This run uses the ASAP7 PDK with modified .lib files. The gates' delay, capacitance and power values were changed, so the results differ from those of the original ASAP7. The other PDK files (.lef, .gds, wire RC) are unchanged.

<file path="src/rtl/immgen_pkg.sv">
// Shared types and opcode constants for the immediate-generation stage.
// Build option IMMGEN_ZICSR_EN (used in imm_extract) enables the FMT_Z decode.
package immgen_pkg;

   typedef enum logic [2:0] {
      FMT_NONE = 3'd0,
      FMT_I    = 3'd1,
      FMT_S    = 3'd2,
      FMT_B    = 3'd3,
      FMT_U    = 3'd4,
      FMT_J    = 3'd5,
      FMT_Z    = 3'd6
   } imm_fmt_e;

   // Opcode constants are ins[6:2]; ins[1:0] must be 2'b11 for a 32-bit encoding.
   localparam logic [4:0] OPC_LOAD   = 5'b00000;
   localparam logic [4:0] OPC_OPIMM  = 5'b00100;
   localparam logic [4:0] OPC_JALR   = 5'b11001;
   localparam logic [4:0] OPC_STORE  = 5'b01000;
   localparam logic [4:0] OPC_BRANCH = 5'b11000;
   localparam logic [4:0] OPC_LUI    = 5'b01101;
   localparam logic [4:0] OPC_AUIPC  = 5'b00101;
   localparam logic [4:0] OPC_JAL    = 5'b11011;
   localparam logic [4:0] OPC_SYSTEM = 5'b11100;

   // Width-independent part of a held entry; imm and tag are sized by the top.
   typedef struct packed {
      imm_fmt_e fmt;
      logic     illegal;
   } imm_entry_t;

endpackage

</file>
<file path="src/rtl/imm_extract.sv">
// Combinational RV32I immediate extraction and sign extension to XLEN.
// With IMMGEN_ZICSR_EN defined, CSR*I instructions yield FMT_Z (zext rs1 field).
module imm_extract
   import immgen_pkg::*;
#(
   parameter int XLEN = 32
) (
   input  logic [31:0]     ins,
   output logic [XLEN-1:0] imm,
   output imm_fmt_e        fmt,
   output logic            illegal
);

   logic [31:0] imm32;

   always_comb begin
      imm32   = '0;
      fmt     = FMT_NONE;
      illegal = 1'b0;
      if (ins[1:0] != 2'b11) begin
         illegal = 1'b1;
      end else begin
         case (ins[6:2])
            OPC_LOAD, OPC_OPIMM, OPC_JALR: begin
               fmt   = FMT_I;
               imm32 = {{20{ins[31]}}, ins[31:20]};
            end
            OPC_STORE: begin
               fmt   = FMT_S;
               imm32 = {{20{ins[31]}}, ins[31:25], ins[11:7]};
            end
            OPC_BRANCH: begin
               fmt   = FMT_B;
               imm32 = {{19{ins[31]}}, ins[31], ins[7], ins[30:25], ins[11:8], 1'b0};
            end
            OPC_LUI, OPC_AUIPC: begin
               fmt   = FMT_U;
               imm32 = {ins[31:12], 12'b0};
            end
            OPC_JAL: begin
               fmt   = FMT_J;
               imm32 = {{11{ins[31]}}, ins[31], ins[19:12], ins[20], ins[30:21], 1'b0};
            end
            OPC_SYSTEM: begin
`ifdef IMMGEN_ZICSR_EN
               if (ins[14]) begin
                  fmt   = FMT_Z;
                  imm32 = {27'b0, ins[19:15]};
               end else begin
                  fmt   = FMT_I;
                  imm32 = {{20{ins[31]}}, ins[31:20]};
               end
`else
               fmt   = FMT_I;
               imm32 = {{20{ins[31]}}, ins[31:20]};
`endif
            end
            default: begin
               illegal = 1'b1;
            end
         endcase
      end
   end

   // Every 32-bit form already carries its sign in bit 31, so one signed widen covers XLEN=64.
   assign imm = XLEN'($signed(imm32));

endmodule

</file>
<file path="src/rtl/imm_decode_stage.sv">
// Registered immediate-decode stage: output register plus one-entry skid buffer.
// Optional Zicsr decode is selected with IMMGEN_ZICSR_EN (see imm_extract).
module imm_decode_stage
   import immgen_pkg::*;
#(
   parameter int XLEN  = 32,
   parameter int TAG_W = 32
) (
   input  logic             clk,
   input  logic             rst,
   input  logic             flush,
   input  logic             in_valid,
   output logic             in_ready,
   input  logic [31:0]      in_ins,
   input  logic [TAG_W-1:0] in_tag,
   output logic             out_valid,
   input  logic             out_ready,
   output logic [XLEN-1:0]  out_imm,
   output imm_fmt_e         out_fmt,
   output logic             out_illegal,
   output logic [TAG_W-1:0] out_tag
);

   logic [XLEN-1:0]  dec_imm;
   imm_fmt_e         dec_fmt;
   logic             dec_illegal;
   imm_entry_t       dec_entry;

   logic             or_valid, sk_valid;
   logic [XLEN-1:0]  or_imm, sk_imm;
   imm_entry_t       or_entry, sk_entry;
   logic [TAG_W-1:0] or_tag, sk_tag;

   logic accept, drain;
   logic or_load_sk, or_load_in, sk_load;
   logic or_valid_next, sk_valid_next;

   imm_extract #(.XLEN(XLEN)) u_extract (
      .ins     (in_ins),
      .imm     (dec_imm),
      .fmt     (dec_fmt),
      .illegal (dec_illegal)
   );

   assign dec_entry = '{fmt: dec_fmt, illegal: dec_illegal};

   assign accept = in_valid & in_ready;
   assign drain  = or_valid & out_ready;

   // A held skid entry always moves ahead of the input so acceptance order is preserved.
   always_comb begin
      or_load_sk    = 1'b0;
      or_load_in    = 1'b0;
      sk_load       = 1'b0;
      or_valid_next = or_valid;
      sk_valid_next = sk_valid;
      if (!or_valid || drain) begin
         if (sk_valid) begin
            or_load_sk    = 1'b1;
            or_valid_next = 1'b1;
            sk_load       = accept;
            sk_valid_next = accept;
         end else begin
            or_load_in    = accept;
            or_valid_next = accept;
         end
      end else if (accept) begin
         sk_load       = 1'b1;
         sk_valid_next = 1'b1;
      end
   end

   always_ff @(posedge clk) begin
      if (rst) begin
         or_valid <= 1'b0;
         sk_valid <= 1'b0;
         in_ready <= 1'b1;
         or_imm   <= '0;
         or_entry <= '{fmt: FMT_NONE, illegal: 1'b0};
         or_tag   <= '0;
         sk_imm   <= '0;
         sk_entry <= '{fmt: FMT_NONE, illegal: 1'b0};
         sk_tag   <= '0;
      end else if (flush) begin
         or_valid <= 1'b0;
         sk_valid <= 1'b0;
         in_ready <= 1'b1;
      end else begin
         or_valid <= or_valid_next;
         sk_valid <= sk_valid_next;
         in_ready <= !sk_valid_next;
         if (or_load_sk) begin
            or_imm   <= sk_imm;
            or_entry <= sk_entry;
            or_tag   <= sk_tag;
         end else if (or_load_in) begin
            or_imm   <= dec_imm;
            or_entry <= dec_entry;
            or_tag   <= in_tag;
         end
         if (sk_load) begin
            sk_imm   <= dec_imm;
            sk_entry <= dec_entry;
            sk_tag   <= in_tag;
         end
      end
   end

   assign out_valid   = or_valid;
   assign out_imm     = or_imm;
   assign out_fmt     = or_entry.fmt;
   assign out_illegal = or_entry.illegal;
   assign out_tag     = or_tag;

endmodule

</file>
<file path="config.mk">
export PLATFORM = asap7
export DESIGN_NAME = imm_decode_stage
export DESIGN_NICKNAME = d
export VERILOG_FILES = /design/src/rtl/immgen_pkg.sv /design/src/rtl/imm_extract.sv /design/src/rtl/imm_decode_stage.sv
export SDC_FILE = /design/constraint.sdc
export NUM_CORES = 1
export LEC_CHECK = 0
export ABC_AREA = 0
export BC_NLDM_LIB_FILES = /design/modified/asap7sc7p5t_AO_RVT_FF_nldm_211120.lib /design/modified/asap7sc7p5t_INVBUF_RVT_FF_nldm_220122.lib /design/modified/asap7sc7p5t_OA_RVT_FF_nldm_211120.lib /design/modified/asap7sc7p5t_SIMPLE_RVT_FF_nldm_211120.lib /design/modified/asap7sc7p5t_SEQ_RVT_FF_nldm_220123.lib
export BUFFER_PORTS_ARGS = -buffer_cell BUFx2_ASAP7_75t_R
export CAP_MARGIN = 20
export CELL_PAD_IN_SITES_DETAIL_PLACEMENT = 1
export CELL_PAD_IN_SITES_GLOBAL_PLACEMENT = 1
export CORE_MARGIN = 2
export CORE_UTILIZATION = 40
export CORNER = BC
export CTS_BUF_LIST = BUFx16f_ASAP7_75t_R
export DETAILED_ROUTE_END_ITERATION = 10
export PLACE_DENSITY = 0.77
export SLEW_MARGIN = 20
export SYNTH_ARGS = -nofsm -noshare
export SYNTH_HDL_FRONTEND = slang
export SYNTH_SLANG_ARGS = --single-unit
</file>
<file path="constraint.sdc">
# times in ps, capacitances in fF
create_clock -name clk -period 212 [get_ports clk]
set_input_delay 0 -clock clk [delete_from_list [all_inputs] [get_ports clk]]
set_output_delay 0 -clock clk [all_outputs]
set_load 0.5 [all_outputs]
</file>
<file path="asap7_excerpts/config.mk">
# Some lines of asap7/config.mk
# A value set with ?= is a default, which the design's own settings replace.
export DONT_USE_CELLS          = *x1p*_ASAP7* *xp*_ASAP7*
export DONT_USE_CELLS          += SDF* ICG*
export IO_PLACER_H             ?= M4
export IO_PLACER_V             ?= M5
export MIN_ROUTING_LAYER       ?= M2
export MIN_CLK_ROUTING_LAYER   ?= M4
export MAX_ROUTING_LAYER       ?= M7
</file>
<file path="asap7_excerpts/tech.lef">
# Some lines of asap7/lef/asap7_tech_1x_201209.lef
LAYER M1
  TYPE ROUTING ;
  DIRECTION VERTICAL ;
  PITCH 0.036 ;
  WIDTH 0.018 ;
END M1
LAYER M2
  TYPE ROUTING ;
  DIRECTION HORIZONTAL ;
  WIDTH 0.018 ;
  PITCH 0.045 0.036 ;
END M2
LAYER M3
  TYPE ROUTING ;
  DIRECTION VERTICAL ;
  PITCH 0.036 ;
  WIDTH 0.018 ;
END M3
LAYER M4
  TYPE ROUTING ;
  DIRECTION HORIZONTAL ;
  PITCH 0.048 ;
  WIDTH 0.024 ;
END M4
LAYER M5
  TYPE ROUTING ;
  DIRECTION VERTICAL ;
  PITCH 0.048 ;
  WIDTH 0.024 ;
END M5
LAYER M6
  TYPE ROUTING ;
  DIRECTION HORIZONTAL ;
  PITCH 0.064 ;
  WIDTH 0.032 ;
END M6
LAYER M7
  TYPE ROUTING ;
  DIRECTION VERTICAL ;
  PITCH 0.064 ;
  WIDTH 0.032 ;
  TYPE ROUTING ;
  DIRECTION VERTICAL ;
END M7
# Some lines of asap7/lef/asap7sc7p5t_28_R_1x_220121a.lef
SITE asap7sc7p5t
  CLASS CORE ;
  SIZE 0.054 BY 0.270 ;
END asap7sc7p5t
</file>
<file path="asap7_excerpts/setRC.tcl">
# Some lines of asap7/setRC.tcl
# Resistance in kohm and capacitance in fF, per um of wire. Final timing uses extracted values instead.
set_layer_rc -layer M2 -resistance 4.62311E-02 -capacitance 1.84542E-01
set_layer_rc -layer M3 -resistance 3.63251E-02 -capacitance 1.53955E-01
set_layer_rc -layer M4 -resistance 2.03083E-02 -capacitance 1.89434E-01
set_layer_rc -layer M5 -resistance 1.93005E-02 -capacitance 1.71593E-01
set_layer_rc -layer M6 -resistance 1.18619E-02 -capacitance 1.76146E-01
set_layer_rc -layer M7 -resistance 1.25311E-02 -capacitance 1.47030E-01
set_wire_rc -signal -resistance 3.23151E-02 -capacitance 1.73323E-01
set_wire_rc -clock -resistance 5.13971E-02 -capacitance 1.44549E-01
</file>
<file path="asap7_excerpts/modified/cells.lib">
/* modified .lib (not the original values) */
/* Excerpt of the modified library that the flow read. It holds, for a selection of cell families,
   the type with the most total area after synthesis of run 1. It also covers part of the worst
   setup path after layout of run 1. Delay tables are given for some arcs of that path, cut to the
   rows and columns near its slews and loads. Of an arc's conditions, only those that set its delay
   on the path are kept. The other tables are samples, cut to their first index points. All files
   have the units and conditions of the first. Other cells, attributes and tables are omitted. */
/* /design/modified/asap7sc7p5t_AO_RVT_FF_nldm_211120.lib (modified) */
library (asap7sc7p5t_AO_RVT_FF_nldm_211120) {
  delay_model : table_lookup;
  capacitive_load_unit (1,ff);
  leakage_power_unit : "1pW";
  time_unit : "1ps";
  voltage_unit : "1V";
  nom_voltage : 0.77;
  lu_table_template (delay_template_7x7_x1) {
    variable_1 : input_net_transition;
    variable_2 : total_output_net_capacitance;
  }
  cell (AO21x1_ASAP7_75t_R) {
    area : 0.08748;
    leakage_power () {
      value : 49.2091;
    }
    pin (Y) {
      direction : output;
      function : "(A1 * A2) + (B)";
      max_capacitance : 46.08;
      timing () {
        related_pin : "A1";
        timing_sense : positive_unate;
        timing_type : combinational;
        cell_rise (delay_template_7x7_x1) {
          index_1 ("5, 10");
          index_2 ("0.72, 1.44, 2.88");
          values ( \
            "7.87552, 9.32838, 11.9307", \
            "8.43629, 9.89152, 12.4904" \
          );
        }
      }
    }
    pin (A1) {
      direction : input;
      capacitance : 0.601408;
      rise_capacitance : 0.601408;
      fall_capacitance : 0.593249;
    }
    pin (A2) {
      direction : input;
      capacitance : 0.615148;
      rise_capacitance : 0.615148;
      fall_capacitance : 0.614981;
    }
    pin (B) {
      direction : input;
      capacitance : 0.615429;
      rise_capacitance : 0.608013;
      fall_capacitance : 0.615429;
    }
  }
}
/* /design/modified/asap7sc7p5t_INVBUF_RVT_FF_nldm_220122.lib (modified) */
library (asap7sc7p5t_INVBUF_RVT_FF_nldm_211120) {
  lu_table_template (delay_template_7x7_x1) {
    variable_1 : input_net_transition;
    variable_2 : total_output_net_capacitance;
  }
  power_lut_template (power_template_7x7_x1) {
    variable_1 : input_transition_time;
    variable_2 : total_output_net_capacitance;
  }
  cell (BUFx2_ASAP7_75t_R) {
    area : 0.0729;
    leakage_power () {
      value : 66.1037;
    }
    pin (Y) {
      direction : output;
      function : "A";
      max_capacitance : 92.16;
      internal_power () {
        related_pin : "A";
        rise_power (power_template_7x7_x1) {
          index_1 ("5, 10, 20");
          index_2 ("1.44, 2.88, 5.76");
          values ( \
            "0.236572, 0.247368, 0.258827", \
            "0.229491, 0.238892, 0.2498", \
            "0.223479, 0.230047, 0.23589" \
          );
        }
      }
    }
    pin (A) {
      direction : input;
      capacitance : 0.455863;
      rise_capacitance : 0.455863;
      fall_capacitance : 0.455598;
    }
  }
  cell (BUFx3_ASAP7_75t_R) {
    area : 0.08748;
    pin (Y) {
      direction : output;
      function : "A";
      max_capacitance : 92.16;
      timing () {
        related_pin : "A";
        timing_sense : positive_unate;
        timing_type : combinational;
        cell_fall (delay_template_7x7_x1) {
          index_1 ("5, 10");
          index_2 ("23.04, 46.08");
          values ( \
            "21.2632, 33.791", \
            "22.3999, 34.9334" \
          );
        }
      }
    }
    pin (A) {
      direction : input;
      capacitance : 0.547875;
      rise_capacitance : 0.547759;
      fall_capacitance : 0.547875;
    }
  }
  cell (INVx1_ASAP7_75t_R) {
    area : 0.04374;
    leakage_power () {
      value : 28.7023;
    }
    pin (Y) {
      direction : output;
      function : "!A";
      max_capacitance : 46.08;
      timing () {
        related_pin : "A";
        timing_sense : negative_unate;
        timing_type : combinational;
        cell_rise (delay_template_7x7_x1) {
          index_1 ("5, 10");
          index_2 ("0.72, 1.44, 2.88");
          values ( \
            "2.67699, 3.69488, 5.68807", \
            "3.4388, 4.56165, 6.54586" \
          );
        }
      }
    }
    pin (A) {
      direction : input;
      capacitance : 0.471764;
      rise_capacitance : 0.471738;
      fall_capacitance : 0.471764;
    }
  }
}
/* /design/modified/asap7sc7p5t_OA_RVT_FF_nldm_211120.lib (modified) */
library (asap7sc7p5t_OA_RVT_FF_nldm_211120) {
  lu_table_template (delay_template_7x7_x1) {
    variable_1 : input_net_transition;
    variable_2 : total_output_net_capacitance;
  }
  power_lut_template (power_template_7x7_x1) {
    variable_1 : input_transition_time;
    variable_2 : total_output_net_capacitance;
  }
  cell (OA211x2_ASAP7_75t_R) {
    area : 0.11664;
    leakage_power () {
      value : 84.5999;
    }
    pin (Y) {
      direction : output;
      function : "(A1 * B * C) + (A2 * B * C)";
      max_capacitance : 92.16;
      timing () {
        related_pin : "A2";
        timing_sense : positive_unate;
        timing_type : combinational;
        cell_fall (delay_template_7x7_x1) {
          index_1 ("80, 160");
          index_2 ("1.44, 2.88");
          values ( \
            "38.2313, 40.9883", \
            "49.6735, 52.6852" \
          );
        }
      }
      internal_power () {
        related_pin : "C";
        when : "(!A1 * A2 * B)";
        rise_power (power_template_7x7_x1) {
          index_1 ("5, 10, 20");
          index_2 ("1.44, 2.88, 5.76");
          values ( \
            "0.341038, 0.349954, 0.363676", \
            "0.337875, 0.346489, 0.36033", \
            "0.33395, 0.341227, 0.345471" \
          );
        }
      }
    }
    pin (A1) {
      direction : input;
      capacitance : 0.35717;
      rise_capacitance : 0.354182;
      fall_capacitance : 0.35717;
    }
    pin (A2) {
      direction : input;
      capacitance : 0.376477;
      rise_capacitance : 0.376244;
      fall_capacitance : 0.376477;
    }
    pin (B) {
      direction : input;
      capacitance : 0.288431;
      rise_capacitance : 0.288431;
      fall_capacitance : 0.283992;
    }
    pin (C) {
      direction : input;
      capacitance : 0.295192;
      rise_capacitance : 0.295192;
      fall_capacitance : 0.289834;
    }
  }
  cell (OA21x2_ASAP7_75t_R) {
    area : 0.10206;
    pin (Y) {
      direction : output;
      function : "(A1 * B) + (A2 * B)";
      max_capacitance : 92.16;
      timing () {
        related_pin : "B";
        timing_sense : positive_unate;
        timing_type : combinational;
        when : "(A1 * A2)";
        cell_fall (delay_template_7x7_x1) {
          index_1 ("10, 20, 40, 80");
          index_2 ("1.44, 2.88");
          values ( \
            "13.2871, 15.2217", \
            "16.1611, 18.1308", \
            "20.4496, 22.5049", \
            "26.4173, 28.6347" \
          );
        }
      }
    }
    pin (A1) {
      direction : input;
      capacitance : 0.408116;
      rise_capacitance : 0.402679;
      fall_capacitance : 0.408116;
    }
    pin (A2) {
      direction : input;
      capacitance : 0.428003;
      rise_capacitance : 0.428003;
      fall_capacitance : 0.427958;
    }
    pin (B) {
      direction : input;
      capacitance : 0.419972;
      rise_capacitance : 0.419972;
      fall_capacitance : 0.415306;
    }
  }
}
/* /design/modified/asap7sc7p5t_SIMPLE_RVT_FF_nldm_211120.lib (modified) */
library (asap7sc7p5t_SIMPLE_RVT_FF_nldm_250407) {
  lu_table_template (delay_template_7x7) {
    variable_1 : input_net_transition;
    variable_2 : total_output_net_capacitance;
  }
  cell (AND3x1_ASAP7_75t_R) {
    area : 0.08748;
    cell_leakage_power : 56.0996;
    leakage_power () {
      value : 56.0996;
    }
    pin (Y) {
      direction : output;
      function : "(A * B * C)";
      max_capacitance : 46.08;
      timing () {
        related_pin : "A";
        timing_sense : positive_unate;
        timing_type : combinational;
        cell_rise (delay_template_7x7) {
          index_1 ("5, 10, 20");
          index_2 ("0.72, 1.44, 2.88");
          values ( \
            "11.8655, 13.7939, 17.0868", \
            "12.8114, 14.7291, 18.0169", \
            "14.6865, 16.6143, 19.9124" \
          );
        }
      }
    }
    pin (A) {
      direction : input;
      capacitance : 0.561857;
      rise_capacitance : 0.561083;
      fall_capacitance : 0.561857;
    }
    pin (B) {
      direction : input;
      capacitance : 0.526704;
      rise_capacitance : 0.526704;
      fall_capacitance : 0.517097;
    }
    pin (C) {
      direction : input;
      capacitance : 0.555059;
      rise_capacitance : 0.555059;
      fall_capacitance : 0.544791;
    }
  }
  cell (NAND2x1_ASAP7_75t_R) {
    area : 0.08748;
    cell_leakage_power : 40.8928;
    leakage_power () {
      value : 40.8928;
    }
    pin (Y) {
      direction : output;
      function : "(!A) + (!B)";
      max_capacitance : 46.08;
      timing () {
        related_pin : "A";
        timing_sense : negative_unate;
        timing_type : combinational;
        cell_rise (delay_template_7x7) {
          index_1 ("5, 10, 20");
          index_2 ("0.72, 1.44, 2.88");
          values ( \
            "6.1264, 7.70819, 10.7829", \
            "7.42124, 9.01248, 12.1082", \
            "9.7125, 11.6058, 14.8236" \
          );
        }
      }
    }
    pin (A) {
      direction : input;
      capacitance : 0.798445;
      rise_capacitance : 0.798445;
      fall_capacitance : 0.773529;
    }
    pin (B) {
      direction : input;
      capacitance : 0.799607;
      rise_capacitance : 0.798416;
      fall_capacitance : 0.799607;
    }
  }
  cell (NOR2x1_ASAP7_75t_R) {
    area : 0.08748;
    cell_leakage_power : 25.2301;
    leakage_power () {
      value : 25.2301;
    }
    pin (Y) {
      direction : output;
      function : "(!A * !B)";
      max_capacitance : 46.08;
      timing () {
        related_pin : "A";
        timing_sense : negative_unate;
        timing_type : combinational;
        cell_rise (delay_template_7x7) {
          index_1 ("5, 10, 20");
          index_2 ("0.72, 1.44, 2.88");
          values ( \
            "3.43221, 4.3878, 6.2568", \
            "4.04871, 5.0348, 6.91315", \
            "4.84297, 6.01865, 8.1058" \
          );
        }
      }
    }
    pin (A) {
      direction : input;
      capacitance : 0.860658;
      rise_capacitance : 0.831673;
      fall_capacitance : 0.860658;
    }
    pin (B) {
      direction : input;
      capacitance : 0.87231;
      rise_capacitance : 0.87231;
      fall_capacitance : 0.870762;
    }
  }
  cell (OR2x2_ASAP7_75t_R) {
    area : 0.08748;
    pin (Y) {
      direction : output;
      function : "(A) + (B)";
      max_capacitance : 92.16;
      timing () {
        related_pin : "B";
        timing_sense : positive_unate;
        timing_type : combinational;
        cell_fall (delay_template_7x7) {
          index_1 ("5, 10, 20");
          index_2 ("1.44, 2.88");
          values ( \
            "8.92375, 10.2698", \
            "9.74363, 11.092", \
            "11.4097, 12.7505" \
          );
        }
      }
    }
    pin (A) {
      direction : input;
      capacitance : 0.378919;
      rise_capacitance : 0.370597;
      fall_capacitance : 0.378919;
    }
    pin (B) {
      direction : input;
      capacitance : 0.377548;
      rise_capacitance : 0.377548;
      fall_capacitance : 0.377171;
    }
  }
  cell (OR3x1_ASAP7_75t_R) {
    area : 0.08748;
    pin (Y) {
      direction : output;
      function : "(A) + (B) + (C)";
      max_capacitance : 46.08;
      timing () {
        related_pin : "C";
        timing_sense : positive_unate;
        timing_type : combinational;
        cell_fall (delay_template_7x7) {
          index_1 ("5, 10");
          index_2 ("0.72, 1.44, 2.88");
          values ( \
            "10.8615, 12.2734, 14.616", \
            "11.3479, 12.7592, 15.1012" \
          );
        }
      }
    }
    pin (A) {
      direction : input;
      capacitance : 0.431439;
      rise_capacitance : 0.431439;
      fall_capacitance : 0.430628;
    }
    pin (B) {
      direction : input;
      capacitance : 0.404703;
      rise_capacitance : 0.396964;
      fall_capacitance : 0.404703;
    }
    pin (C) {
      direction : input;
      capacitance : 0.426537;
      rise_capacitance : 0.417888;
      fall_capacitance : 0.426537;
    }
  }
  cell (OR4x1_ASAP7_75t_R) {
    area : 0.10206;
    cell_leakage_power : 58.0466;
    leakage_power () {
      value : 58.0466;
    }
    pin (Y) {
      direction : output;
      function : "(A) + (B) + (C) + (D)";
      max_capacitance : 46.08;
    }
    pin (A) {
      direction : input;
      capacitance : 0.433574;
      rise_capacitance : 0.433574;
      fall_capacitance : 0.432551;
    }
    pin (B) {
      direction : input;
      capacitance : 0.405006;
      rise_capacitance : 0.397415;
      fall_capacitance : 0.405006;
    }
    pin (C) {
      direction : input;
      capacitance : 0.40414;
      rise_capacitance : 0.39578;
      fall_capacitance : 0.40414;
    }
    pin (D) {
      direction : input;
      capacitance : 0.416092;
      rise_capacitance : 0.407002;
      fall_capacitance : 0.416092;
    }
  }
}
/* /design/modified/asap7sc7p5t_SEQ_RVT_FF_nldm_220123.lib (modified) */
library (asap7sc7p5t_SEQ_RVT_FF_nldm_220123) {
  lu_table_template (delay_template_7x7) {
    variable_1 : input_net_transition;
    variable_2 : total_output_net_capacitance;
  }
  power_lut_template (passive_power_template_7x1) {
    variable_1 : input_transition_time;
  }
  cell (DFFHQNx1_ASAP7_75t_R) {
    area : 0.2916;
    leakage_power () {
      value : 134.121;
    }
    pin (QN) {
      direction : output;
      function : "IQN";
      max_capacitance : 46.08;
      timing () {
        related_pin : "CLK";
        timing_sense : non_unate;
        timing_type : rising_edge;
        cell_fall (delay_template_7x7) {
          index_1 ("5, 10");
          index_2 ("2.88, 5.76, 11.52");
          values ( \
            "38.2403, 46.3915, 59.9869", \
            "39.6474, 47.7977, 61.3795" \
          );
        }
      }
    }
    pin (CLK) {
      direction : input;
      capacitance : 0.386287;
      rise_capacitance : 0.382912;
      fall_capacitance : 0.386287;
      internal_power () {
        when : "(!D * !QN)";
        fall_power (passive_power_template_7x1) {
          index_1 ("5, 10, 20");
          values ( \
            "1.146, 1.13675, 1.12852" \
          );
        }
      }
    }
    pin (D) {
      direction : input;
      capacitance : 0.459799;
      rise_capacitance : 0.459799;
      fall_capacitance : 0.458249;
    }
    ff (IQN,IQNN) {
      clocked_on : "CLK";
      next_state : "!D";
    }
  }
}
</file>
Results with the modified .lib:
# Cells and area after synthesis of run 1, for the excerpt's cell types
# lib_cell n area_um2
set synth_cells_by_type {}
lappend synth_cells_by_type {DFFHQNx1 139 40.532}
lappend synth_cells_by_type {OA211x2 98 11.431}
lappend synth_cells_by_type {BUFx2 138 10.060}
lappend synth_cells_by_type {INVx1 133 5.817}
lappend synth_cells_by_type {NAND2x1 63 5.511}
lappend synth_cells_by_type {AO21x1 55 4.811}
lappend synth_cells_by_type {OA21x2 31 3.164}
lappend synth_cells_by_type {AND3x1 18 1.575}
lappend synth_cells_by_type {BUFx3 14 1.225}
lappend synth_cells_by_type {OR4x1 9 0.919}
lappend synth_cells_by_type {OR2x2 9 0.787}
lappend synth_cells_by_type {NOR2x1 5 0.437}
lappend synth_cells_by_type {OR3x1 5 0.437}
lappend synth_cells_by_type {{other types (11)} 114 15.324}
lappend synth_cells_by_type {total 831 102.031}

# Cell delays on the worst setup path of the routed design of run 1
# Extracted parasitics: loads include the wires, and delays are computed at the effective capacitance, not at the whole load.
dict set report layout_launch {
  path_type {reg2reg}
  launch_clk_at_ps 31.7
}
# lib_cell pins edge_in_out input_wire_delay_ps input_transition_ps output_load_fF arc_delay_ps out_arrival_ps
set layout_path_arcs {}
lappend layout_path_arcs {DFFHQNx1 {CLK -> QN} {rise -> fall} 0.0 5.9 4.58 43.1 74.9}
lappend layout_path_arcs {OA21x2 {B -> Y} {fall -> fall} 0.2 31.7 1.64 18.9 94.0}
lappend layout_path_arcs {OR3x1 {C -> Y} {fall -> fall} 0.1 8.3 2.13 13.7 107.8}
lappend layout_path_arcs {OR2x2 {B -> Y} {fall -> fall} 0.1 8.8 2.03 10.1 118.0}
lappend layout_path_arcs {BUFx3 {A -> Y} {fall -> fall} 0.1 5.4 45.15 17.5 135.6}
lappend layout_path_arcs {OA211x2 {A2 -> Y} {fall -> fall} 31.3 108.1 0.59 40.6 207.5}
dict set report layout_capture {
  arrival_time_ps 207.5
  required_time_ps 235.8
  setup_slack_ps 28.3
}

Results with the modified .lib:
==> metrics.cfg, run 1 <==
[status]
outcome = complete, no violations

[route]
first_pass_iters = 5
drt-m2-wl_um = 1020
wl_per_cell_um = 2.25
viasPerCell = 6.96
ant_nets = 0
wl_m3_um = 1180
m4_length_um = 194
vias = 7738
drt_iter0_drc = 213
drc = 0
routed_wl_um = 2500

[clock_tree]
cts_hold_buffers = 142
clock_path_buffers = 2
cts_tree = done
h-tree-depth = 4
clk_pin_slew_ps = 7
cts_buffers = 17
postCtsSetupBuffers = 0
root_buffer = BUFx16f
cts.sinks = 139
clk_latency_ps = 35
ctsResizeCount = 0

[timing]
setup_tns_ps = 0
clock.fmax_mhz = 5440
hold_viol = 0
rsz0062_at_grt = false
period_share = 0.867
relSlewSlack = 0.642
finalMaxSlewViolations = 0
finClkSkew_ps = 6.05
worst_pin_slew_ps = 115
fin_crit_ps = 184
setup_viol = 0

[finish]
fin_cells = 1111
finalNetCount = 1051
drive_gt1_frac = 0.482
diodes = 0
area_delta_synth_final_pct = 20.0

[critical_path]
worstPathCellList = OA21x2, OR3x1, OR2x2, BUFx3, OA211x2
cp-start-kind = register
endpoint_kind = register
crit_slowest_cell = DFFHQNx1
max_stage_delay_ps = 43
required_ps = 236
worstPathArrival_ps = 208
crit_fanout = 64
cp_top_family = compound AO/OA/AOI/OAI gates
worstSetupPathType = reg2reg
critPathBufInv = 1

[global_route]
grt.total_usage = 0.0736
overflow = 0
grt_max_degree = 65
grt_pass1_vias = 7385
grt_pass1_wl_um = 3870

[die]
die_x_um = 20.0
die_y_um = 20.0
core-area_um2 = 249
start_util = 0.410
rows = 58
ios = 139
dieArea_um2 = 399

[place]
numPortBuffers = 138
hpwl_um = 1570
dp.cells = 931
place.gp.congestion = 0.530

[synth]
syn-cell-area_um2 = 102
yosysUniqueCellTypes = 24
syn_nets = 900
syn_inst = 831
synth_area_per_cell_um2 = 0.123
synth-seq-cells = 139
synth-warning-count = 1
yosysSeqAreaShare = 0.397

[pwr]
seq_power_share = 0.492
power.share.clock = 0.425
swShare = 0.159
powerDensity_nw_per_um2 = 27400
irDropWorstVdd_mv = 10.5
switching_power_uw = 532
pwr-share-comb = 0.084
power_leakage_uw = 0.0623
p_int_uw = 2820

[flow_run]
max_cap_viol_count = 0

[hold_path]
hold_path.class = in2reg

## cell usage in the layout, fill, tap and decap left out, types with 11 or more instances in the layout
cell and instances:
AND2x2 15, AND3x1 18, AO21x1 55, AO221x1 32, AO32x1 17, AOI221x1 11, BUFx16f 21, BUFx2 286
DFFHQNx1 139, INVx1 133, NAND2x1 63, OA211x2 98, OA21x2 31, OAI21x1 11, OAI22x1 12
## path summary, 6_finish.rpt
kind | cells after the start | endpoint | slack (ps) | startpoint
worst min-delay path | 4 | sk_tag[10] | 0.7 | in_tag[10]
worst max-delay path | 5 | sk_tag[3] | 28 | sk_valid
worst min register to register | 1 | out_imm[27] | 30 | out_imm[27]
worst max register to register | 5 | sk_tag[3] | 28 | sk_valid
## cells in the mapped netlist
master | instances | area share
AND2x2 | 15 | 0.013
BUFx4f | 2 | 0.0023
OR3x1 | 5 | 0.0043
AND4x1 | 1 | 0.0010
BUFx6f | 8 | 0.011
OR2x2 | 9 | 0.0077
AO21x1 | 55 | 0.047
AO221x1 | 32 | 0.046
INVx1 | 133 | 0.057
AND3x1 | 18 | 0.015
OR4x1 | 9 | 0.0090
NAND2x1 | 63 | 0.054
OAI21x1 | 11 | 0.013
AO32x1 | 17 | 0.019
NOR2x1 | 5 | 0.0043
OA21x2 | 31 | 0.031
BUFx3 | 14 | 0.012
AOI221x1 | 11 | 0.022
DFFHQNx1 | 139 | 0.40
BUFx2 | 138 | 0.099
AOI21x1 | 4 | 0.0046
OAI22x1 | 12 | 0.017
OA211x2 | 98 | 0.11
AND4x2 | 1 | 0.0011
## power by group through the flow
stage / sequential, uW / clock (uW) / combinational, uW
floorplan: 1670 / 0 / 186
global placement: 1670 / 0 / 227
detailed placement: 1670 / 0 / 227
CTS: 1650 / 1430 / 278
global route: 1640 / 1470 / 295
finish: 1650 / 1420 / 280
## flip-flops by register name, indices dropped and copies added, names as in the netlist
signal,flops
out_fmt,3
sk_entry,4
out_imm,32
in_ready,1
out_illegal,1
sk_valid,1
sk_imm,32
sk_tag,32
out_tag,32
out_valid,1
## cell families (layout without fill, tap and decap cells)
logic type	Yosys count	count (layout)	share of synthesized area
compound gates	271	271	0.312
flops	139	139	0.397
buf+inv	295	459	0.181
simple gates	126	126	0.110
## tightest hold or removal path: stages
cell	delay (ps)
BUFx2	7
BUFx2	9
BUFx2	8
OA211x2	19
## metrics by stage
stage | instance area (um^2) | util | worst slack (ps) | hold slack, ps | power [uW]
6_report | 122 | 0.493 | 28.3 | 0.650 | 3350
5_1_grt | 122 | 0.493 | 21.8 | 0.00617 | 3410
4_1_cts | 122 | 0.491 | 43.5 | 0.161 | 3360
3_5_place_dp | 104 | 0.417 | 43.3 | 14.5 | 1900
3_3_place_gp | 104 | 0.417 | 48.8 | 14.2 | 1900
2_1_floorplan | 102 | - | 64.8 | 3.50 | 1860
## layout make-up
class | instances | area, um^2
Fill cell | 1702 | 126
Timing Repair Buffer | 294 | 21.7
Clock buffer | 21 | 6.74
Inverter | 133 | 5.82
Sequential cell | 139 | 40.5
Clock inverter | 11 | 1.33
Multi-Input combinational cell | 397 | 43.0
Tap cell | 116 | 3.38
## metal layers
layer | GRT usage | share of wire
M2 | 0.161 | 0.41
M3 | 0.146 | 0.47
M4 | 0.0285 | 0.078
M5 | 0.0230 | 0.039
M6 | 0 | 0
M7 | 0 | 0
Note: power is estimated with default switching activity, not from simulation.
==> run 2, diff against run 1 <==
- RECOVER_POWER: unset -> 100
Results with the modified .lib:
==> metrics.cfg, run 2 (same netlist as run 1, synthesis figures left out) <==
[hold_path]
holdPathEnd = out_imm[7]  ; was sk_tag[10]
hp-start = in_ins[27]  ; was in_tag[10]
hold_path.class = in2reg  ; unchanged
hold_depth = 5  ; was 4

[finish]
regArea_um2 = 40.5  ; unchanged
diodes = 0  ; unchanged
area_delta_synth_final_pct = 19.8  ; was 20.0%
drive_gt1_frac = 0.482  ; unchanged
final_cell_mix = BUFx2 (292), DFFHQNx1 (139), INVx1 (133)  ; was BUFx2 (286), DFFHQNx1 (139), INVx1 (133)
utilization = 0.492  ; was 0.493
multi_input_area_um2 = 43.0  ; unchanged
fill_cells = 1704  ; was 1702
finalNetCount = 1051  ; unchanged
layout_commonest_cell = BUFx2  ; unchanged

[critical_path]
critPathBufInv = 1  ; unchanged
endpoint_kind = register  ; unchanged
cp_top_family = compound AO/OA/AOI/OAI gates  ; unchanged
r2r_start = sk_valid  ; unchanged
crit_fanout = 64  ; unchanged
r2r-end = sk_tag[14]  ; was sk_tag[3]
worstSetupPathType = reg2reg  ; unchanged
cp-startpoint = sk_valid  ; unchanged
crit_slowest_cell = OA211x2  ; was DFFHQNx1
max_stage_delay_ps = 44  ; was 43 ps
worstPathCellList = OA21x2, OR3x1, OR2x2, BUFx2, OA211x2  ; was OA21x2, OR3x1, OR2x2, BUFx3, OA211x2
cp-start-kind = register  ; unchanged
r2r_cells = 5  ; unchanged
rrSetupSlack_ps = 12  ; was 28 ps
worstPathArrival_ps = 222  ; was 208 ps
required_ps = 234  ; was 236 ps

[place]
place.gp.congestion = 0.530  ; unchanged
hpwl_um = 1570  ; unchanged
numPortBuffers = 138  ; unchanged

[timing]
finalMaxSlewViolations = 0  ; unchanged
finClkSkew_ps = 5.53  ; was 6.05 ps
fin_crit_ps = 200  ; was 184 ps
setup_tns_ps = 0  ; unchanged
worst_pin_slew_ps = 143  ; was 115 ps
hold_viol = 0  ; unchanged
period_share = 0.942  ; was 0.867
setup_viol = 0  ; unchanged
relSlewSlack = 0.553  ; was 0.642
rsz0062_at_grt = false  ; unchanged
fin_hold_ws_ps = 0.835  ; was 0.650 ps
clock.fmax_mhz = 5010  ; was 5440 MHz

[pwr]
powerDensity_nw_per_um2 = 27400  ; about the same
total_power_uw = 3350  ; about the same
power_leakage_uw = 0.0620  ; was 0.0623 uW
irDropWorstVdd_mv = 10.5  ; about the same

[clock_tree]
root_buffer = BUFx16f  ; unchanged
cts_buffers = 17  ; unchanged
clock_path_buffers = 2  ; unchanged
cts_tree = done  ; unchanged
cts.sinks = 139  ; unchanged
clk_pin_slew_ps = 6  ; was 7 ps
clk_latency_ps = 32  ; was 35 ps
h-tree-depth = 4  ; unchanged

[route]
vias = 7713  ; was 7738
drt_iter0_drc = 210  ; was 213
drc = 0  ; unchanged
m4_length_um = 203  ; was 194 um
ant_nets = 0  ; unchanged
wl_per_cell_um = 2.25  ; about the same
routed_wl_um = 2500  ; about the same
wl_m3_um = 1190  ; was 1180 um
drt-m2-wl_um = 1000  ; was 1020 um
viasPerCell = 6.94  ; was 6.96
first_pass_iters = 4  ; was 5

[global_route]
overflow = 0  ; unchanged
grt_pass1_vias = 7385  ; unchanged
grt.total_usage = 0.0736  ; unchanged
grt_max_degree = 65  ; unchanged
grt_pass1_wl_um = 3870  ; unchanged

[die]
ios = 139  ; unchanged
core-area_um2 = 249  ; unchanged
dieArea_um2 = 399  ; unchanged
start_util = 0.410  ; unchanged
die_y_um = 20.0  ; unchanged
die_x_um = 20.0  ; unchanged
rows = 58  ; unchanged

[status]
outcome = complete, no violations  ; unchanged

[flow_run]
max_cap_viol_count = 0  ; unchanged

==> run 2: power by group <==
part / switching (uW) / leakage, uW / total [uW] / internal [uW]
logic: 105 / 0.0357 / 279 / 174
clock network: 417 / 0.00599 / 1420 / 1010
registers: 9.22 / 0.0203 / 1650 / 1640
==> run 2: timing repair <==
item | 4_1_cts | 5_1_grt
hold buffers | 142 | 6
setup endpoints to repair | 0 | 0
resized for setup | 0 | 0
setup buffers | 0 | 0
hold endpoints to repair | 129 | 8
==> run 2: worst register-to-register path: stages, from the launching register on <==
cell and delay (ps):
DFFHQNx1 43, OA21x2 19, OR3x1 14, OR2x2 10, BUFx2 27, OA211x2 76
==> run 2: cell type report <==
class,count,area share
well taps,116,0.0277
inverters,133,0.0476
clock inverters,11,0.0109
flip-flops and latches,139,0.332
multi-input cells,397,0.352
clock buffers,21,0.0551
repair buffers,294,0.176
==> run 2: metal layers <==
metal  part of all wire  GRT usage  up-vias
M2                 0.40      0.161     4174
M3                 0.48      0.146      382
M1                    -          -     3057
M6                    0          0        0
M4                0.081     0.0285      100
M7                    0          0        -
M5                0.039     0.0230        0
==> run 2: how the worst max path moves through the flow <==
stage | end | slack [ps] | cells after the start
finish | sk_tag[14] | 12 | 5
detailed placement | sk_tag[5] | 43 | 6
global route | sk_tag[12] | 14 | 5
floorplan | sk_tag[10] | 65 | 8
CTS | sk_tag[13] | 43 | 6
global placement | sk_tag[10] | 49 | 6
==> run 2: through the flow <==
stage	setup slack, ps	cell area (um^2)	std cells
global placement	48.8	104	931
floorplan	64.8	102	831
finish	12.3	122	1111
global route	13.6	122	1111
detailed placement	43.3	104	931
CTS	43.5	122	1105
==> run 3, diff against run 2 <==
- BUFFER_PORTS_ARGS: -buffer_cell BUFx2_ASAP7_75t_R -> unset
- DONT_BUFFER_PORTS: unset -> 1
- PLACE_DENSITY: 0.77 -> 0.71
Results with the modified .lib:
==> metrics.cfg, run 3 (same netlist as run 1, synthesis figures left out) <==
[clock_tree]
clock_path_buffers = 2  ; unchanged
clk_latency_ps = 31  ; was 32 ps
postCtsSetupBuffers = 0  ; unchanged
root_buffer = BUFx16f  ; unchanged
cts.sinks = 139  ; unchanged
clk_pin_slew_ps = 6  ; about the same
cts_buffers = 17  ; unchanged
ctsResizeCount = 0  ; unchanged
h-tree-depth = 4  ; unchanged
cts_tree = done  ; unchanged

[finish]
drive_gt1_frac = 0.439  ; was 0.482
area_delta_synth_final_pct = 14.4  ; was 19.8%
fill_cells = 1599  ; was 1704
final_cell_mix = BUFx2 (215), DFFHQNx1 (139), INVx1 (134)  ; was BUFx2 (292), DFFHQNx1 (139), INVx1 (133)
diodes = 0  ; unchanged
layout_commonest_cell = BUFx2  ; unchanged
fin_cells = 1036  ; was 1111
finalNetCount = 976  ; was 1051

[die]
ios = 139  ; unchanged
die_x_um = 20.0  ; unchanged
dieArea_um2 = 399  ; unchanged
start_util = 0.410  ; unchanged
die_y_um = 20.0  ; unchanged
rows = 58  ; unchanged
core-area_um2 = 249  ; unchanged

[route]
ant_nets = 0  ; unchanged
drc = 0  ; unchanged
viasPerCell = 7.31  ; was 6.94
first_pass_iters = 4  ; unchanged
vias = 7570  ; was 7713
routed_wl_um = 2550  ; was 2500 um
drt_iter0_drc = 230  ; was 210
wl_per_cell_um = 2.46  ; was 2.25 um

[hold_path]
hold_depth = 5  ; unchanged
hp-start = in_ins[6]  ; was in_ins[27]
hold_path.class = in2reg  ; unchanged
holdPathEnd = sk_entry[0]  ; was out_imm[7]

[pwr]
powerDensity_nw_per_um2 = 28000  ; was 27400 nW/um^2
pwr-share-comb = 0.073  ; was 0.083
seq_power_share = 0.504  ; was 0.492
p_int_uw = 2740  ; was 2820 uW
swShare = 0.162  ; was 0.159
switching_power_uw = 529  ; was 531 uW
power.share.clock = 0.424  ; was 0.425
irDropWorstVdd_mv = 9.31  ; was 10.5 mV
power_leakage_uw = 0.0597  ; was 0.0620 uW

[place]
pre_cts_slack_ps = 46.8  ; was 43.3 ps
numPortBuffers = 0  ; was 138
dp.cells = 797  ; was 931
hpwl_um = 1650  ; was 1570 um
place.gp.congestion = 0.533  ; was 0.530

[critical_path]
rrSetupSlack_ps = 24  ; was 12 ps
r2r_start = sk_valid  ; unchanged
cp-start-kind = register  ; unchanged
required_ps = 231  ; was 234 ps
endpoint_kind = register  ; unchanged
r2r-end = sk_tag[4]  ; was sk_tag[14]
worstSetupPathType = reg2reg  ; unchanged
r2r_cells = 7  ; was 5
worstPathArrival_ps = 207  ; was 222 ps
crit_fanout = 28  ; was 64

[timing]
setup_tns_ps = 0  ; unchanged
relSlewSlack = 0.621  ; was 0.553
period_share = 0.887  ; was 0.942
worst_pin_slew_ps = 121  ; was 143 ps
clock.fmax_mhz = 5320  ; was 5010 MHz
finalMaxSlewViolations = 0  ; unchanged
hold_viol = 0  ; unchanged
setup_ws_ps = 23.9  ; was 12.3 ps
finClkSkew_ps = 4.49  ; was 5.53 ps
fin_hold_ws_ps = 1.28  ; was 0.835 ps
setup_viol = 0  ; unchanged
fin_crit_ps = 188  ; was 200 ps
rsz0062_at_grt = false  ; unchanged

[global_route]
top_usage_layer = M2  ; unchanged
grt_pass1_vias = 7142  ; was 7385
use_m3 = 0.150  ; was 0.146
grt_use_m2 = 0.157  ; was 0.161
overflow = 0  ; unchanged
use_m4 = 0.0301  ; was 0.0285
grt.total_usage = 0.0744  ; was 0.0736
grt_max_degree = 47  ; was 65
grt_pass1_wl_um = 3870  ; unchanged

[status]
outcome = complete, no violations  ; unchanged

[flow_run]
max_cap_viol_count = 0  ; unchanged

-- run 3: cell types whose count changed in the layout (fill, tap and decap cells not counted), sizes merged --
cell / previous run / this run
CKINVDC: 1 / 2
BUF: 315 / 239
-- run 3: cell type report --
| type | instances | area [um^2] | area share |
|---|---|---|---|
| Clock buffer | 20 | 6.42 | 0.0549 |
| Inverter | 133 | 5.82 | 0.0498 |
| Sequential cell | 139 | 40.5 | 0.347 |
| Tap cell | 116 | 3.38 | 0.0290 |
| Multi-Input combinational cell | 397 | 43.0 | 0.368 |
| Clock inverter | 12 | 1.60 | 0.0137 |
| Timing Repair Buffer | 219 | 16.0 | 0.137 |
-- run 3: metrics by stage --
stage | util | power [uW] | area [um^2]
6_report | 0.470 | 3270 | 117
5_1_grt | 0.470 | 3320 | 117
4_1_cts | 0.459 | 3260 | 114
3_5_place_dp | 0.378 | 1840 | 94.0
3_3_place_gp | 0.378 | 1840 | 94.0
2_1_floorplan | - | 1860 | 102
-- run 3: power groups by stage --
stage	combinational [uW]	clock, uW	sequential [uW]
after floorplan	186	0	1670
after global placement	164	0	1670
after detailed placement	166	0	1670
after CTS	224	1390	1650
after global routing	251	1420	1650
final	238	1390	1650
-- run 3: critical path: stages, from the launching register on --
cell and delay [ps]:
DFFHQNx1 46, OA21x2 20, OR3x1 14, OR2x2 18, BUFx2 28, NAND2x1 10
OA211x2 18, BUFx2 9
-- run 3: routing by layer --
| metal | vias up | wire (um) |
|---|---|---|
| M3 | 434 | 1230 |
| M1 | 2907 | - |
| M5 | 0 | 106 |
| M7 | - | 0 |
| M2 | 4140 | 953 |
| M6 | 0 | 0 |
| M4 | 89 | 254 |
-- run 3: worst max path at each step --
| stage | start | cells after the start | slack [ps] | end |
|---|---|---|---|---|
| 6_report | sk_valid | 7 | 24 | sk_tag[4] |
| 5_1_grt | sk_valid | 7 | 16 | sk_tag[8] |
| 4_1_cts | sk_valid | 7 | 39 | sk_imm[17] |
| 3_5_place_dp | sk_valid | 6 | 47 | sk_imm[12] |
| 3_3_place_gp | out_valid | 6 | 50 | out_tag[7] |
| 2_1_floorplan | out_valid | 8 | 65 | sk_tag[10] |
-- run 3: what timing repair did --
action | 4_1_cts | 5_1_grt
hold buffers | 167 | 40
endpoints found under the hold margin | 134 | 51
endpoints found under the setup margin | 0 | 0
